===== config.mk =====
export PLATFORM = ihp-sg13g2
export DESIGN_NAME = velmshift_seq_flat
export DESIGN_NICKNAME = d
export VERILOG_FILES = /design/src/rtl/velmshift_seq_pkg.sv /design/src/rtl/velmshift_seq_if.sv /design/src/rtl/velmshift_seq_stepgen.sv /design/src/rtl/velmshift_seq.sv /design/src/flat_wrapper.sv
export SDC_FILE = /design/constraint.sdc
export NUM_CORES = 1
export LEC_CHECK = 0
export ABC_AREA = 1
export BUFFER_PORTS_ARGS = -buffer_cell sg13g2_buf_1
export CAP_MARGIN = 10
export CORE_MARGIN = 18
export CORE_UTILIZATION = 40
export DETAILED_ROUTE_END_ITERATION = 12
export PLACE_DENSITY = 0.88
export RECOVER_POWER = 25
export SLEW_MARGIN = 5
export SYNTH_ARGS = -nofsm -noshare
export SYNTH_HDL_FRONTEND = slang
export SYNTH_SLANG_ARGS = --single-unit

===== constraint.sdc =====
create_clock -name clk -period 1.45 [get_ports clk]
set_clock_uncertainty 0.15 [all_clocks]
set_input_delay 0.0725 -clock clk [delete_from_list [all_inputs] [get_ports clk]]
set_output_delay 0.0725 -clock clk [all_outputs]
set_load 0.02 [all_outputs]

===== src/rtl/velmshift_seq_pkg.sv =====
// Shared definitions for the element-shifter sequencer: state encoding,
// default geometry and a step-count helper.
package velmshift_seq_pkg;

    localparam int unsigned NUMLANES_DEF = 4;
    localparam int unsigned WIDTH_DEF    = 32;
    localparam int unsigned JUMPSIZE_DEF = 2;
    localparam int unsigned CNTW_DEF     = 3;

    typedef enum logic [1:0] {
        ST_IDLE   = 2'd0,
        ST_LOAD   = 2'd1,
        ST_STEP   = 2'd2,
        ST_RESULT = 2'd3
    } state_e;

    // Number of shift cycles (jumps first, then single steps) for a slide.
    function automatic int unsigned step_count(input int unsigned amount,
                                               input int unsigned numlanes,
                                               input int unsigned jumpsize);
        int unsigned n;
        n = (amount > numlanes) ? numlanes : amount;
        return (n / jumpsize) + (n % jumpsize);
    endfunction

endpackage


===== src/rtl/velmshift_seq_if.sv =====
// Command / result handshake bundle for the element-shifter sequencer.
interface velmshift_seq_if #(
    parameter int unsigned NUMLANES = 4,
    parameter int unsigned WIDTH    = 32,
    parameter int unsigned CNTW     = 3
);
    logic                      cmd_valid;
    logic                      cmd_ready;
    logic                      cmd_dir_left;
    logic [CNTW-1:0]           cmd_amount;
    logic [NUMLANES-1:0]       cmd_mask;
    logic [NUMLANES*WIDTH-1:0] cmd_data;
    logic                      res_valid;
    logic                      res_ready;
    logic [NUMLANES*WIDTH-1:0] res_data;

    modport slave (
        input  cmd_valid, cmd_dir_left, cmd_amount, cmd_mask, cmd_data, res_ready,
        output cmd_ready, res_valid, res_data
    );

    modport master (
        output cmd_valid, cmd_dir_left, cmd_amount, cmd_mask, cmd_data, res_ready,
        input  cmd_ready, res_valid, res_data
    );
endinterface


===== src/rtl/velmshift_seq_stepgen.sv =====
// Remaining-distance counter: loads the clamped slide distance and decides,
// per step, whether a jump or a single-lane move is issued.
module velmshift_stepgen
    import velmshift_seq_pkg::*;
#(
    parameter int unsigned NUMLANES = NUMLANES_DEF,
    parameter int unsigned JUMPSIZE = JUMPSIZE_DEF,
    parameter int unsigned CNTW     = CNTW_DEF
) (
    input  logic            clk,
    input  logic            resetn,
    input  logic            i_load,
    input  logic [CNTW-1:0] i_amount,
    input  logic            i_step,
    output logic            o_rem_zero,
    output logic            o_jump,
    output logic            o_last
);
    localparam logic [CNTW-1:0] LP_LANES = CNTW'(NUMLANES);
    localparam logic [CNTW-1:0] LP_JUMP  = CNTW'(JUMPSIZE);
    localparam logic [CNTW-1:0] LP_ONE   = CNTW'(1);
    localparam logic [CNTW-1:0] LP_ZERO  = CNTW'(0);

    logic [CNTW-1:0] r_rem;
    logic [CNTW-1:0] w_clamped;
    logic [CNTW-1:0] w_dec;

    // Clamp the requested distance and pick this step's decrement.
    always_comb begin
        w_clamped = i_amount;
        w_dec     = LP_ONE;
        o_jump    = 1'b0;
        if (i_amount > LP_LANES) begin
            w_clamped = LP_LANES;
        end else begin
            w_clamped = i_amount;
        end
        if (r_rem >= LP_JUMP) begin
            o_jump = 1'b1;
            w_dec  = LP_JUMP;
        end else begin
            o_jump = 1'b0;
            w_dec  = LP_ONE;
        end
        o_rem_zero = (r_rem == LP_ZERO);
        o_last     = (r_rem == w_dec);
    end

    // Remaining-distance register: load on accept, count down per step.
    always_ff @(posedge clk or negedge resetn) begin
        if (!resetn) begin
            r_rem <= LP_ZERO;
        end else if (i_load) begin
            r_rem <= w_clamped;
        end else if (i_step) begin
            r_rem <= r_rem - w_dec;
        end else begin
            r_rem <= r_rem;
        end
    end

endmodule


===== src/rtl/velmshift_seq.sv =====
// Sequencer for the jump-capable element shifter: accepts a slide command,
// loads the shifter, issues jumps then single steps, and presents the
// shifter contents as the result.
module velmshift_seq
    import velmshift_seq_pkg::*;
#(
    parameter int unsigned NUMLANES = NUMLANES_DEF,
    parameter int unsigned WIDTH    = WIDTH_DEF,
    parameter int unsigned JUMPSIZE = JUMPSIZE_DEF,
    parameter int unsigned CNTW     = CNTW_DEF
) (
    input  logic                      clk,
    input  logic                      resetn,
    velmshift_seq_if.slave            bus,
    output logic                      shf_load,
    output logic                      shf_shift,
    output logic                      shf_jump,
    output logic                      shf_dir_left,
    output logic [NUMLANES-1:0]       shf_squash,
    output logic [WIDTH-1:0]          shf_shiftin_left,
    output logic [WIDTH-1:0]          shf_shiftin_right,
    output logic [NUMLANES*WIDTH-1:0] shf_inpipe,
    input  logic [NUMLANES*WIDTH-1:0] shf_outpipe,
    output logic                      busy
);
    state_e                    r_state;
    state_e                    w_state_nxt;
    logic                      r_dir;
    logic [NUMLANES-1:0]       r_mask;
    logic [NUMLANES*WIDTH-1:0] r_data;
    logic                      w_accept;
    logic                      w_step;
    logic                      w_rem_zero;
    logic                      w_jump;
    logic                      w_last;

    velmshift_stepgen #(
        .NUMLANES (NUMLANES),
        .JUMPSIZE (JUMPSIZE),
        .CNTW     (CNTW)
    ) u_stepgen (
        .clk        (clk),
        .resetn     (resetn),
        .i_load     (w_accept),
        .i_amount   (bus.cmd_amount),
        .i_step     (w_step),
        .o_rem_zero (w_rem_zero),
        .o_jump     (w_jump),
        .o_last     (w_last)
    );

    // Next-state and shifter controls, decoded from state and remaining count.
    always_comb begin
        w_state_nxt   = r_state;
        w_accept      = 1'b0;
        w_step        = 1'b0;
        bus.cmd_ready = 1'b0;
        bus.res_valid = 1'b0;
        shf_load      = 1'b0;
        shf_shift     = 1'b0;
        shf_jump      = 1'b0;
        case (r_state)
            ST_IDLE: begin
                bus.cmd_ready = 1'b1;
                if (bus.cmd_valid) begin
                    w_accept    = 1'b1;
                    w_state_nxt = ST_LOAD;
                end else begin
                    w_state_nxt = ST_IDLE;
                end
            end
            ST_LOAD: begin
                shf_load = 1'b1;
                if (w_rem_zero) begin
                    w_state_nxt = ST_RESULT;
                end else begin
                    w_state_nxt = ST_STEP;
                end
            end
            ST_STEP: begin
                // A zero count here is unreachable; leave without shifting.
                if (w_rem_zero) begin
                    w_state_nxt = ST_RESULT;
                end else begin
                    shf_shift = 1'b1;
                    shf_jump  = w_jump;
                    w_step    = 1'b1;
                    if (w_last) begin
                        w_state_nxt = ST_RESULT;
                    end else begin
                        w_state_nxt = ST_STEP;
                    end
                end
            end
            ST_RESULT: begin
                bus.res_valid = 1'b1;
                if (bus.res_ready) begin
                    w_state_nxt = ST_IDLE;
                end else begin
                    w_state_nxt = ST_RESULT;
                end
            end
            default: begin
                w_state_nxt = ST_IDLE;
            end
        endcase
    end

    // Direction and squash follow the captured command outside IDLE.
    always_comb begin
        shf_dir_left = 1'b0;
        shf_squash   = '0;
        if (r_state != ST_IDLE) begin
            shf_dir_left = r_dir;
            shf_squash   = r_mask;
        end else begin
            shf_dir_left = 1'b0;
            shf_squash   = '0;
        end
    end

    // State register.
    always_ff @(posedge clk or negedge resetn) begin
        if (!resetn) begin
            r_state <= ST_IDLE;
        end else begin
            r_state <= w_state_nxt;
        end
    end

    // Command capture on the accepting handshake.
    always_ff @(posedge clk or negedge resetn) begin
        if (!resetn) begin
            r_dir  <= 1'b0;
            r_mask <= '0;
            r_data <= '0;
        end else if (w_accept) begin
            r_dir  <= bus.cmd_dir_left;
            r_mask <= bus.cmd_mask;
            r_data <= bus.cmd_data;
        end else begin
            r_dir  <= r_dir;
            r_mask <= r_mask;
            r_data <= r_data;
        end
    end

    assign shf_inpipe        = r_data;
    assign shf_shiftin_left  = '0;
    assign shf_shiftin_right = '0;
    assign bus.res_data      = shf_outpipe;
    assign busy              = (r_state != ST_IDLE);

endmodule


===== src/flat_wrapper.sv =====
// flat-port wrapper written by rule: the top's interface ports become plain ports
module velmshift_seq_flat import velmshift_seq_pkg::*;
#(
    parameter int unsigned NUMLANES = NUMLANES_DEF,
    parameter int unsigned WIDTH    = WIDTH_DEF,
    parameter int unsigned JUMPSIZE = JUMPSIZE_DEF,
    parameter int unsigned CNTW     = CNTW_DEF
)
  (clk, resetn, shf_load, shf_shift, shf_jump, shf_dir_left, shf_squash, shf_shiftin_left, shf_shiftin_right, shf_inpipe, shf_outpipe, busy, bus_cmd_valid, bus_cmd_dir_left, bus_cmd_amount, bus_cmd_mask, bus_cmd_data, bus_res_ready, bus_cmd_ready, bus_res_valid, bus_res_data);
  velmshift_seq_if #(.NUMLANES(NUMLANES), .WIDTH(WIDTH), .CNTW(CNTW)) bus_i ();
  input  logic clk;
  input  logic resetn;
  output logic shf_load;
  output logic shf_shift;
  output logic shf_jump;
  output logic shf_dir_left;
  output logic [NUMLANES-1:0] shf_squash;
  output logic [WIDTH-1:0] shf_shiftin_left;
  output logic [WIDTH-1:0] shf_shiftin_right;
  output logic [NUMLANES*WIDTH-1:0] shf_inpipe;
  input  logic [NUMLANES*WIDTH-1:0] shf_outpipe;
  output logic busy;
  input wire logic [$bits(bus_i.cmd_valid)-1:0] bus_cmd_valid;
  input wire logic [$bits(bus_i.cmd_dir_left)-1:0] bus_cmd_dir_left;
  input wire logic [$bits(bus_i.cmd_amount)-1:0] bus_cmd_amount;
  input wire logic [$bits(bus_i.cmd_mask)-1:0] bus_cmd_mask;
  input wire logic [$bits(bus_i.cmd_data)-1:0] bus_cmd_data;
  input wire logic [$bits(bus_i.res_ready)-1:0] bus_res_ready;
  output wire logic [$bits(bus_i.cmd_ready)-1:0] bus_cmd_ready;
  output wire logic [$bits(bus_i.res_valid)-1:0] bus_res_valid;
  output wire logic [$bits(bus_i.res_data)-1:0] bus_res_data;
  assign bus_i.cmd_valid = bus_cmd_valid;
  assign bus_i.cmd_dir_left = bus_cmd_dir_left;
  assign bus_i.cmd_amount = bus_cmd_amount;
  assign bus_i.cmd_mask = bus_cmd_mask;
  assign bus_i.cmd_data = bus_cmd_data;
  assign bus_i.res_ready = bus_res_ready;
  assign bus_cmd_ready = bus_i.cmd_ready;
  assign bus_res_valid = bus_i.res_valid;
  assign bus_res_data = bus_i.res_data;
  velmshift_seq #(.NUMLANES(NUMLANES), .WIDTH(WIDTH), .JUMPSIZE(JUMPSIZE), .CNTW(CNTW)) u_core (.clk(clk), .resetn(resetn), .bus(bus_i), .shf_load(shf_load), .shf_shift(shf_shift), .shf_jump(shf_jump), .shf_dir_left(shf_dir_left), .shf_squash(shf_squash), .shf_shiftin_left(shf_shiftin_left), .shf_shiftin_right(shf_shiftin_right), .shf_inpipe(shf_inpipe), .shf_outpipe(shf_outpipe), .busy(busy));
endmodule

; ---- Word level (Yosys, flattened, before mapping)
; Index checks and enable logic that the tools add are counted.
; Widths: inputs -> output; s select.
[totals]
ff_bits = 138
input_bits = 268
out_inout_bits = 331
word_cells = 38
[op_classes]
n_addsub = 1
magnitude_cmp = 2
eq_ne = 4
muxes = 22
reduce_logical = 4
[ops]
columns = op, n
row1 = $mux 1, 14
row2 = $mux 3, 3
row3 = $pmux 2 s4, 1
row4 = $mux 2, 3
row5 = $eq 2x2->1 const B, 2
row6 = $mux 4, 1
row7 = $reduce_bool 2->1, 2
row8 = $eq 3x3->1, 1
row9 = $ge 3x2->1 const B, 1
row10 = $gt 3x3->1 const B, 1
row11 = $logic_not 3->1, 1
row12 = $sub 3x3->3, 1
row13 = $eq 2x1->1 const B, 1
row14 = $logic_not 2->1, 1

; ---- Depth between registers and ports, before layout
; Gate-level depths: netlist (run 1).
[depth]
depth_word = 6
mapped_depth = 7
depth_no_buf = 6

; ---- Modules after synthesis
; From an unflattened synthesis (run 1), not the netlist that was laid out.
[hier_totals]
cells_unflattened = 810
area_unflattened_um2 = 12321.6
[modules_own_cells]
columns = mod, n_inst, cells_per_inst, area_each_um2, seq_area_each_um2
row1 = velmshift_seq, 1, 782, 11955.1, 6613.5
row2 = velmshift_stepgen, 1, 28, 366.5, 147.0

; ---- Least setup slack after synthesis (run 1)
; Ideal clock, no wire load.
[synth_timing]
path_kind = reg-to-reg
startpoint = register u_core.r_state[0]
endpoint = register u_core.r_data[57] (netlist: u_core.shf_inpipe[57])
arrival_time_ps = 832
required_ps = 1181
path_slack_ps = 349
path_stages_with_launch = 6
path_buffers = 2
synth_period_minus_slack_ps = 1101
cell_sequence = dfrbpq_1 > nor2_2 > nand2_2 > buf_4 > buf_4 > mux2_1
[synth_via]
elab_chain_cells = 2
[synth_lines]
columns = element, line
row1 = from (decl), velmshift_seq.sv:26  ; state_e r_state;
row2 = from (signal assigned), velmshift_seq.sv:127  ; r_state <= w_state_nxt;
row3 = $logic_not 2->1, velmshift_seq.sv:62  ; case (r_state)
row4 = $mux 1, velmshift_seq.sv:62
row5 = to (signal assigned), velmshift_seq.sv:140  ; r_data <= bus.cmd_data;
row6 = to (signal assigned), velmshift_seq.sv:144  ; r_data <= r_data;
row7 = to (decl), velmshift_seq.sv:30  ; logic [NUMLANES*WIDTH-1:0] r_data;
; Every way passes these cells.
; A chain may end at the register's enable or synchronous reset.

; ---- Final worst setup path (run 1)
[layout_timing]
startpoint = register u_core.r_state[0]
endpoint = register u_core.u_stepgen.r_rem[0]
[layout_via]
elab_chain_cells = 3
elab_cells_between_ends = 6
[layout_lines]
columns = element, line
row1 = $eq 2x2->1 or $logic_not 2->1 (tied branches), velmshift_seq.sv:62
row2 = $mux 1, velmshift_seq.sv:62
row3 = $reduce_bool 2->1 (no source line) or $mux 3 (tied branches), --
row4 = to (signal assigned), velmshift_seq_stepgen.sv:54  ; r_rem <= w_clamped;
row5 = to (signal assigned), velmshift_seq_stepgen.sv:56  ; r_rem <= r_rem - w_dec;
row6 = to (signal assigned), velmshift_seq_stepgen.sv:58  ; r_rem <= r_rem;
row7 = to (decl), velmshift_seq_stepgen.sv:24  ; logic [CNTW-1:0] r_rem;
; Several ways; a longest one is shown, not always the timed one.

==> results of run 1 <==
-- state kept, by name (all words and copies together) (netlist names) --
signal / flops
u_core.r_dir: 1
u_core.r_mask: 4
u_core.r_state: 2
u_core.shf_inpipe: 128
u_core.u_stepgen.r_rem: 3
-- repair_timing --
action,4_1_cts,5_1_grt
setup endpoints to repair,0,1
setup buffers,0,2
gates resized for setup,0,1
hold endpoints to repair,266,111
hold buffers,157,111
-- routing by layer --
layer / vias to the layer above / track usage / part of all wire
Metal2: 3046 / 0.285 / 0.54
Metal4: 6 / 0.0158 / 0.075
Metal3: 333 / 0.177 / 0.39
Metal1: 2644 / - / -
Metal5: - / 0 / 0.00068
-- worst max-delay path: cells and delay by family, from the launching register on --
kind / cells / cell delay [ns]
AOI/OAI and AO/OA: 1 / 0.09
and+or+nand+nor: 3 / 0.24
buffers and inverters: 3 / 0.54
DFF: 1 / 0.20
-- cell usage after synthesis --
cell type / count
nand2_2: 1
nand2b_1: 1
buf_2: 1
nor2b_1: 5
nand3_1: 4
nand4_1: 1
nor2_2: 1
a21oi_1: 2
inv_1: 11
tielo: 1
buf_1: 192
nand2_1: 16
dfrbpq_1: 138
nor2_1: 6
o21ai_1: 3
mux2_1: 133
buf_4: 14
-- layout make-up --
class                      count  area share
tie                           64      0.0252
multi-input combinational    173       0.149
timing repair buffer         604       0.371
sequential                   138       0.367
antenna                        1    0.000295
clock buffer                  49      0.0816
clock inverter                10     0.00295
inverter                      11     0.00325
-- where the power goes --
part           switching (mW)  internal (mW)  total [mW]
combinational            3.02           2.39        5.41
clock                    1.45           3.29        4.74
sequential              0.815           7.79        8.61
total                    5.28           13.5        18.8
-- placed cells by master (no fill, tap or decap) --
master,netlist,final
antennanp,0,1
dlygate4sd3_1,0,268
nand3_1,4,4
nand4_1,1,1
tielo,1,64
buf_16,0,16
buf_2,1,3
nand2_2,1,1
dfrbpq_1,138,138
o21ai_1,3,3
nor2_1,6,6
buf_8,0,34
a21oi_1,2,2
inv_1,11,21
nand2b_1,1,1
nand2_1,16,16
nor2_2,1,1
buf_1,192,332
nor2b_1,5,5
mux2_1,133,133
-- worst paths after layout --
path                                              startpoint                               endpoint  slack (ns)  cells after the start
min in group clk                            bus_cmd_data[42]      u_core.shf_inpipe[42]$_DFFE_PN0P_        0.11                      3
max reg2reg                      u_core.r_state[0]$_DFF_PN0_  u_core.u_stepgen.r_rem[0]$_DFFE_PN0P_        0.11                      7
max in group asynchronous                             resetn       u_core.shf_inpipe[6]$_DFFE_PN0P_        0.71                      3
min                                                   resetn      u_core.shf_inpipe[71]$_DFFE_PN0P_        0.07                      2
max                              u_core.r_state[0]$_DFF_PN0_  u_core.u_stepgen.r_rem[0]$_DFFE_PN0P_        0.11                      7
min reg2reg                u_core.shf_inpipe[22]$_DFFE_PN0P_      u_core.shf_inpipe[22]$_DFFE_PN0P_        0.16                      1
-- cell families (layout without fill, tap and decap cells) --
| logic type | Yosys count | after routing | synth area share |
|---|---|---|---|
| AND/OR/NAND/NOR | 35 | 35 | 0.0253 |
| AO/OA/AOI/OAI | 5 | 5 | 0.00406 |
| flip-flops | 138 | 138 | 0.605 |
| multiplexers | 133 | 133 | 0.216 |
| buffers and inverters | 218 | 674 | 0.149 |
| other | 1 | 65 | 0.000649 |
==> key figures, run 1 <==
Finish
  • Number of filler cells placed in the layout: 1064
  • Design area: between 0.015 and 0.02 mm²
  • Final Util: 0.681
  • Area taken by multi-input logic gates: roughly 0.0027 mm²
  • Final Net Count: 1309
  • Register area: just under 0.007 mm²
  • Layout cell share with drive strength beyond 1: 0.0524
  • Final cell count without fillers: 1050
  • Syn-to-layout area delta: 64.9%

Clock tree
  • Clock-pin slew on the worst setup and hold paths: approximately 0.03 ns
  • CTS max path bufs: 3
  • Worst-skew pair later-pin latency: 0.36 ns
  • Clk root buf: buf_8
  • CTS tree: done
  • H-tree depth: 5
  • Num CTS Buffers: 49
  • TritonCTS Sinks: ~140

Setup path
  • WS Path Type: register to register
  • WP data arrival: between 1 and 1.5 ns
  • WP data required: 1.54 ns
  • CP peak stage delay: roughly 0.38 ns
  • Crit path cell chain: nor2_2 -> nand2_2 -> buf_2 -> inv_1 -> nand2b_1 -> o21ai_1 -> dlygate4sd3_1
  • Crit Path Max Fanout: 6
  • Crit. End Element: register
  • Startpoint Class: register
  • Critical-path top delay cell: dlygate4sd3_1

Timing
  • Final Slew Violations: 0
  • Final Hold Vio Count: 0
  • RSZ-0062 raised after global routing: false
  • Slew headroom: 0.897
  • WHS: ~0.065 ns
  • Final period utilization: 0.924
  • Max-fanout violation count: 1
  • Setup TNS: 0 ns
  • Setup violators final: 0
  • Final worst path period need: around 1.3 ns
  • Final worst setup slack: 0.110 ns
  • Worst Tran Pin Value: 0.259 ns
  • Fmax: approximately 750 MHz

Status
  • Status: finished with violations
  • Failing checks: max-fanout violations

Floorplanning
  • Die Span X: around 200 µm
  • DIE HEIGHT: between 200 and 250 µm
  • Starting Density: 0.413
  • Core area: ~0.027 mm²
  • Row Count: 43
  • IO Pins: between 500 and 600
  • Total Die Area: ~0.041 mm²
  • TAP cells: 0

Synth
  • Ranking of synthesized cells by area: dfrbpq_1 60%, mux2_1 22%, buf_1 12%, buf_4 1.8%, nand2_1 1.0%
  • Post-Syn Area: between 0.01 and 0.015 mm²
  • Flops & latches, synth: 138
  • Yosys top cell by area: dfrbpq_1
  • Sequential fraction of the synthesis area: 0.605
  • Mean Syn Cell Area: roughly 21 µm²
  • Synth unique cells: 17
  • Yosys synthesis warning count: 1
  • Synth top area share: 0.605
  • Cells after synthesis: 530

Route
  • Vias: approximately 6k
  • Antenna-violating nets left: 0
  • Final wirelength: 47000 µm
  • Routed WL per cell: about 45 µm
  • Metal4 WL post-DR: roughly 3500 µm
  • Metal3 routed WL: around 18000 µm
  • Via/cell ratio: roughly 5.7
  • First-iteration detailed-routing DRC count: roughly 440
  • Metal2 WL: 25300 µm
  • Drt drc: 0
  • Initial DRT Pass Iterations: 4

Worst hold path
  • Hold Crit Class: input pin to async pin

GRT
  • Initial antenna violation count: 1
  • Total GRT Usage: 0.116
  • Largest net degree at the start of global routing: 17
  • First-pass GRT wire length: between 50000 and 60000 µm
  • Total grt overflow: 0
  • Vias in the first global route: between 5k and 6k

Placement
  • Setup WS pre-CTS: ~0.18 ns
  • Dpl hpwl: approximately 23000 µm
  • IO Port Bufs: 278
  • Placed insts: just over 700
  • Area after DPL: 0.0125 mm²
  • Placer Congestion: approximately 0.63

Power and ir drop
  • Pwr/cell area: a little over 1000 mW/mm²
  • Final Power: ~19 mW
  • Pleak: around 770 nW
  • Peak supply drop: 0.00927 V

Job
  • Max-Cap Viols: 0
Power figures use the tool's default switching activity.
==> run 2: changes to the inputs <==
- clock period: 1.45 -> 1.4 ns (I/O delays scaled with it)
==> run 2 against run 1 <==
Effect of this change: the run still ends with max-fanout violations unresolved; via count is 0.28% higher; combinational power is 3% higher; sequential share of layout area is 0.10 points higher; wire length is 0.30% lower; non-clock buffer count is 5 lower; final area is 0.28% lower; clock power is 4% higher; core utilization is 0.19 points lower; sequential power is 3.7% higher; first-iteration DRC count is 29% lower; worst setup slack worse by 0.026 ns; global-route usage is 0.096 points lower; critical path type is now register to output pin; critical endpoint is now shf_jump; largest power group unchanged.
==> key figures, run 2 (same netlist as run 1, synthesis figures left out) <==
Clock tree
  • Num CTS Buffers: 49 (unchanged)
  • CTS tree: done
  • CTS max path bufs: 3 (unchanged)
  • Clock-pin slew on the worst setup and hold paths: 0.03 ns (about the same)
  • H-tree depth: 5 (unchanged)
  • TritonCTS Sinks: 138 (unchanged)
  • Post-CTS setup buffer count: 0 (unchanged)
  • Worst-skew pair later-pin latency: 0.37 ns (about the same)
  • Clk root buf: buf_8

Finish
  • Number of filler cells placed in the layout: 1056 (-0.75%)
  • Final Util: 0.679 (-0.00188)
  • Register area: 0.00676 mm² (unchanged)
  • Final Net Count: 1304 (-0.38%)
  • Most frequent cells in the layout: 328 x buf_1, 267 x dlygate4sd3_1, 138 x dfrbpq_1
  • Final cell count without fillers: 1045 (-0.48%)
  • Design area: 0.0184 mm² (-0.28%)
  • Layout cell share with drive strength beyond 1: 0.0536 (+0.00121)
  • Syn-to-layout area delta: 64.4%
  • Leading cell type in the layout, fill and taps excluded: buf_1
  • Area taken by multi-input logic gates: 0.00275 mm² (+0.13%)
  • Max reg flops: 128 (unchanged)

GRT
  • Largest net degree at the start of global routing: 17 (unchanged)
  • Vias in the first global route: 5614 (-1.0%)
  • Total GRT Usage: 0.115 (-0.000962)
  • Total grt overflow: 0 (unchanged)
  • First-pass GRT wire length: 51200 µm (-1.1%)
  • Initial antenna violation count: 1 (unchanged)

Floorplanning
  • Total Die Area: 0.0413 mm² (unchanged)
  • Core area: 0.0271 mm² (unchanged)
  • IO Pins: 599 (unchanged)
  • TAP cells: 0 (unchanged)
  • Starting Density: 0.413 (unchanged)
  • DIE HEIGHT: 203 µm (unchanged)
  • Row Count: 43 (unchanged)
  • Die Span X: 203 µm (unchanged)

Setup path
  • R2r setup slk: 0.09 ns (-0.02 ns)
  • RR Endpoint: u_core.shf_inpipe[8]$_DFFE_PN0P_
  • WP data required: 1.18 ns (-0.36 ns)
  • Crit Path Max Fanout: 5 (-1)
  • WP data arrival: 1.10 ns (-0.33 ns)
  • Startpoint Class: register
  • Crit. End Element: output pin
  • WS Path Type: register to output pin
  • Worst r2r src: u_core.r_state[0]$_DFF_PN0_
  • Reg2reg path depth: 5 (-2)

Placement
  • Setup WS pre-CTS: 0.168 ns (-0.00763 ns)
  • Placer Congestion: 0.632 (+0.85%)
  • Dpl hpwl: 23500 µm (+0.45%)
  • Placed insts: 718 (-0.28%)
  • IO Port Bufs: 278 (unchanged)
  • Area after DPL: 0.0126 mm² (+0.71%)

Power and ir drop
  • Pwr/cell area: 1060 mW/mm² (+3.7%)
  • Final Power: 19.4 mW (+3.5%)
  • Pleak: 771 nW (+0.53%)
  • Switch share: 0.282 (+0.000432)
  • Logic pwr share: 0.287 (-0.002)
  • Peak supply drop: 0.0137 V (+47%)
  • Clock share of power: 0.253 (about the same)
  • Internal power: 13.9 mW (+3.4%)
  • Sequential Power Share: 0.460 (about the same)
  • Sw power: 5.47 mW (+3.6%)

Route
  • Drt drc: 0 (unchanged)
  • First-iteration detailed-routing DRC count: 317 (-29%)
  • Via/cell ratio: 5.79 (+0.76%)
  • Final wirelength: 46800 µm (-0.30%)
  • Antenna-violating nets left: 0 (unchanged)
  • Routed WL per cell: 44.8 µm (+0.17%)
  • Initial DRT Pass Iterations: 4 (unchanged)
  • Vias: 6046 (+0.28%)

Timing
  • Setup TNS: 0 ns (unchanged)
  • Final Slew Violations: 0 (unchanged)
  • Worst Tran Pin Value: 0.247 ns (-0.0118 ns)
  • Final worst setup slack: 0.0846 ns (-0.0255 ns)
  • Max-fanout violation count: 1 (unchanged)
  • Final period utilization: 0.940
  • Final worst path period need: roughly 1.3 ns
  • Setup violators final: 0 (unchanged)
  • WHS: 0.0192 ns (-0.0462 ns)
  • Fmax: approximately 760 MHz
  • Final Hold Vio Count: 0 (unchanged)
  • Slew headroom: 0.902 (+0.00469)

Status
  • Failing checks: max-fanout violations
  • Status: finished with violations

Job
  • Max-Cap Viols: 0 (unchanged)

Worst hold path
  • Hold Crit Class: input pin to async pin
## run 2: changes by cell type in the layout (fill, tap and decap cells not counted)
cell           before  now
buf_8              34   33
nor2_2              1    2
nor2_1              6    5
dlygate4sd3_1     268  267
buf_1             332  328
buf_4               0    1
## run 2: how the worst max path moves through the flow
stage / cells after the start / end / startpoint
final: 5 / shf_jump / u_core.r_state[1]$_DFF_PN0_
after global routing: 5 / shf_jump / u_core.r_state[1]$_DFF_PN0_
after CTS: 5 / shf_jump / u_core.r_state[1]$_DFF_PN0_
after detailed placement: 5 / u_core.shf_inpipe[55]$_DFFE_PN0P_ / u_core.r_state[1]$_DFF_PN0_
after global placement: 5 / u_core.shf_inpipe[50]$_DFFE_PN0P_ / u_core.r_state[0]$_DFF_PN0_
after floorplan: 5 / u_core.shf_inpipe[57]$_DFFE_PN0P_ / u_core.r_state[0]$_DFF_PN0_
## run 2: worst max-delay path: stages, from the launching register on
cell      delay (ns)
dfrbpq_1        0.22
inv_1           0.08
nor2_2          0.11
inv_1           0.07
nor2_1          0.10
buf_1           0.16
## run 2: what timing repair did
action,4_1_cts,5_1_grt
endpoints found under the setup margin,0,2
hold endpoints to repair,266,111
hold buffers,156,111
resized for setup,0,2
## run 2: final cells by class
cell class / count / area share
Sequential cell: 138 / 0.368
Clock buffer: 49 / 0.0819
Antenna cell: 1 / 0.000296
Multi-Input combinational cell: 173 / 0.149
Clock inverter: 10 / 0.00296
Tie cell: 64 / 0.0253
Timing Repair Buffer: 599 / 0.369
Inverter: 11 / 0.00326
## run 2: routing by layer
metal | vias to the layer above | global-route usage | wire [µm]
Metal5 | - | 0.000840 | 54
Metal4 | 4 | 0.0148 | 3390
Metal3 | 350 | 0.180 | 18500
Metal2 | 3062 | 0.278 | 24900
Metal1 | 2630 | - | -
## run 2: power by group through the flow
| stage | combinational, mW | clock, mW | sequential [mW] |
|---|---|---|---|
| 2_1_floorplan | 2.20 | 0 | 9.69 |
| 3_3_place_gp | 4.61 | 0 | 8.77 |
| 3_5_place_dp | 4.70 | 0 | 8.80 |
| 4_1_cts | 5.00 | 4.87 | 8.78 |
| 5_1_grt | 5.83 | 5.16 | 9.04 |
| 6_report | 5.56 | 4.91 | 8.93 |
==> run 3: changes to the inputs <==
- CORE_ASPECT_RATIO: unset -> 0.9
- PLACE_DENSITY: 0.88 -> 0.81
- SETUP_SLACK_MARGIN: unset -> 0.5
==> run 3 against run 2 <==
Effect of this change: the run still ends with max-fanout violations unresolved; worst setup slack better by 0.0091 ns; hold slack better by 0.0094 ns; flip-flop and latch count unchanged; highest routed layer unchanged; sequential share of layout area down 5.9 points; largest cell class unchanged; total power is 31% higher; non-clock buffer count is 98 higher.
==> key figures, run 3 (same netlist as run 1, synthesis figures left out) <==
Clock tree
  • CTS max path bufs: 3 (unchanged)
  • Num CTS Buffers: 49 (unchanged)
  • TritonCTS Sinks: 138 (unchanged)
  • Clock-pin slew on the worst setup and hold paths: 0.03 ns (about the same)
  • Clk root buf: buf_8
  • H-tree depth: 5 (unchanged)
  • Worst-skew pair later-pin latency: 0.37 ns (about the same)
  • CTS tree: done

Floorplanning
  • Die Span X: 212 µm (+4.5%)
  • IO Pins: 599 (unchanged)
  • TAP cells: 0 (unchanged)
  • Total Die Area: 0.0413 mm² (about the same)
  • DIE HEIGHT: 195 µm (-4.2%)
  • Core area: 0.0272 mm² (+0.57%)
  • Row Count: 41 (-4.7%)
  • Starting Density: 0.410 (-0.00234)

GRT
  • First-pass GRT wire length: 56300 µm (+9.9%)
  • Largest net degree at the start of global routing: 17 (unchanged)
  • Total GRT Usage: 0.126 (+0.0111)
  • Vias in the first global route: 6009 (+7.0%)
  • Initial antenna violation count: 0 (-1)
  • Total grt overflow: 0 (unchanged)

Job
  • Max-Cap Viols: 0 (unchanged)

Placement
  • Area after DPL: 0.0126 mm² (+0.35%)
  • IO Port Bufs: 278 (unchanged)
  • Placed insts: 722 (+0.56%)
  • Placer Congestion: 0.609 (-3.7%)
  • Dpl hpwl: 23200 µm (-1.2%)

Timing
  • Final worst path period need: 1.31 ns (-0.00914 ns)
  • Setup violators final: 0 (unchanged)
  • Max-fanout violation count: 1 (unchanged)
  • Slew headroom: 0.874 (-0.0276)
  • Final Slew Violations: 0 (unchanged)
  • Final Hold Vio Count: 0 (unchanged)
  • RSZ-0062 raised after global routing: true
  • Final period utilization: 0.933 (-0.00653)
  • Worst Tran Pin Value: 0.316 ns (+0.0692 ns)
  • Setup TNS: 0 ns (unchanged)
  • Fmax: 766 MHz (+0.70%)

Route
  • Via/cell ratio: 6.11 (+5.7%)
  • Top Metal Used: Metal5
  • Vias: 6981 (+15%)
  • Metal2 WL: 32400 µm (+30%)
  • Initial DRT Pass Iterations: 5 (+1)
  • Metal3 routed WL: 21600 µm (+16%)
  • Final wirelength: 58300 µm (+24%)
  • Antenna-violating nets left: 0 (unchanged)
  • Routed WL per cell: 51.0 µm (+14%)
  • Metal4 WL post-DR: 4330 µm (+28%)
  • Drt drc: 0 (unchanged)
  • First-iteration detailed-routing DRC count: 853 (+170%)

Power and ir drop
  • Pwr/cell area: 1120 mW/mm² (+6.4%)
  • Sw power: 7.11 mW (+30%)
  • Logic pwr share: 0.414 (+0.127)
  • Switch share: 0.279 (-0.00283)
  • Internal power: 18.4 mW (+32%)
  • Peak supply drop: 0.0109 V (-20%)
  • Pleak: 656 nW (-15%)
  • Sequential Power Share: 0.386 (-0.074)
  • Clock share of power: 0.200 (-0.053)

Setup path
  • WS Path Type: register to register
  • WP data required: 1.49 ns (+0.31 ns)
  • Startpoint Class: register
  • R2r setup slk: 0.09 ns (about the same)
  • WP data arrival: 1.40 ns (+0.30 ns)
  • Crit Path Max Fanout: 4 (-1)
  • Crit. End Element: register

Finish
  • Max reg flops: 128 (unchanged)
  • Syn-to-layout area delta: 103%
  • Leading cell type in the layout, fill and taps excluded: dlygate4sd3_1
  • Final Net Count: 1402 (+7.5%)
  • Final cell count without fillers: 1142 (+9.3%)
  • Design area: 0.0227 mm² (+23%)
  • Ant. Diodes: 0 (-1)
  • Layout cell share with drive strength beyond 1: 0.337 (+0.283)
  • Most frequent cells in the layout: 266 x dlygate4sd3_1, 243 x buf_1, 186 x buf_8

Status
  • Failing checks: max-fanout violations
  • Status: finished with violations

Worst hold path
  • Hold Crit Class: input pin to async pin
## run 3: cell count changes in the layout (fill, tap and decap cells not counted), moves of 4 or more
cell,before,now
nor2b_1,5,1
buf_16,16,36
inv_1,21,16
dfrbpq_1,138,8
buf_8,33,186
inv_2,0,4
dfrbpq_2,0,130
buf_1,328,243
buf_2,3,10
nor2b_2,0,4
## run 3: through the flow
step,utilization,power (mW),hold slack (ns),setup slack [ns]
5_1_grt,0.833,26.0,-0.0100,0.0411
2_1_floorplan,-,11.9,0.0170,0.299
6_report,0.833,25.5,0.0286,0.0937
3_3_place_gp,0.463,13.4,-0.00992,0.214
4_1_cts,0.694,21.1,-0.00992,0.250
3_5_place_dp,0.463,13.5,-0.00992,0.183
## run 3: repair_timing
item,in CTS,in global routing
hold buffers,162,105
resized for setup,329,201
endpoints found under the hold margin,272,105
setup buffers,25,69
setup endpoints to repair,274,379
pin swaps,9,4
## run 3: final cells by class
| class | instances | area [µm²] |
|---|---|---|
| clock inverters | 10 | 54.4 |
| fillers | 673 | 4550 |
| clock buffers | 49 | 1500 |
| repair buffers | 697 | 10800 |
| inverters | 11 | 79.8 |
| multi-input cells | 173 | 2790 |
| tie cells | 64 | 464 |
| flip-flops and latches | 138 | 7000 |
## run 3: final timing paths
kind                                                   start                                    end  cells past startpoint
worst max-delay path             u_core.r_state[0]$_DFF_PN0_  u_core.u_stepgen.r_rem[1]$_DFFE_PN0P_                     10
worst min-delay path                                  resetn      u_core.shf_inpipe[49]$_DFFE_PN0P_                      2
worst max register to register   u_core.r_state[0]$_DFF_PN0_  u_core.u_stepgen.r_rem[1]$_DFFE_PN0P_                     10
worst min register to register  u_core.r_mask[3]$_DFFE_PN0P_           u_core.r_mask[3]$_DFFE_PN0P_                      1
max in group asynchronous                             resetn      u_core.shf_inpipe[14]$_DFFE_PN0P_                      5
min in group clk                               bus_cmd_valid  u_core.u_stepgen.r_rem[0]$_DFFE_PN0P_                      7
## run 3: metal layers
layer   track usage  vias to the layer above
Metal1            -                     2831
Metal4       0.0127                        4
Metal2        0.322                     3701
Metal3        0.186                      445
Metal5            0                        -
## run 3: power by group through the flow
| stage | Sequential, mW | Clock (mW) | Combinational (mW) |
|---|---|---|---|
| after floorplan | 9.69 | 0 | 2.20 |
| after global placement | 8.78 | 0 | 4.64 |
| after detailed placement | 8.78 | 0 | 4.73 |
| after CTS | 9.07 | 4.88 | 7.13 |
| after global routing | 9.94 | 5.25 | 10.8 |
| final | 9.83 | 5.10 | 10.5 |
## run 3: critical path: stages, from the launching register on
cell      delay [ns]
dfrbpq_2        0.20
buf_1           0.08
nor2_2          0.11
buf_1           0.10
buf_1           0.08
buf_1           0.09
buf_2           0.08
buf_2           0.08
a21oi_2         0.07
nand2_1         0.05
nand2_1         0.08
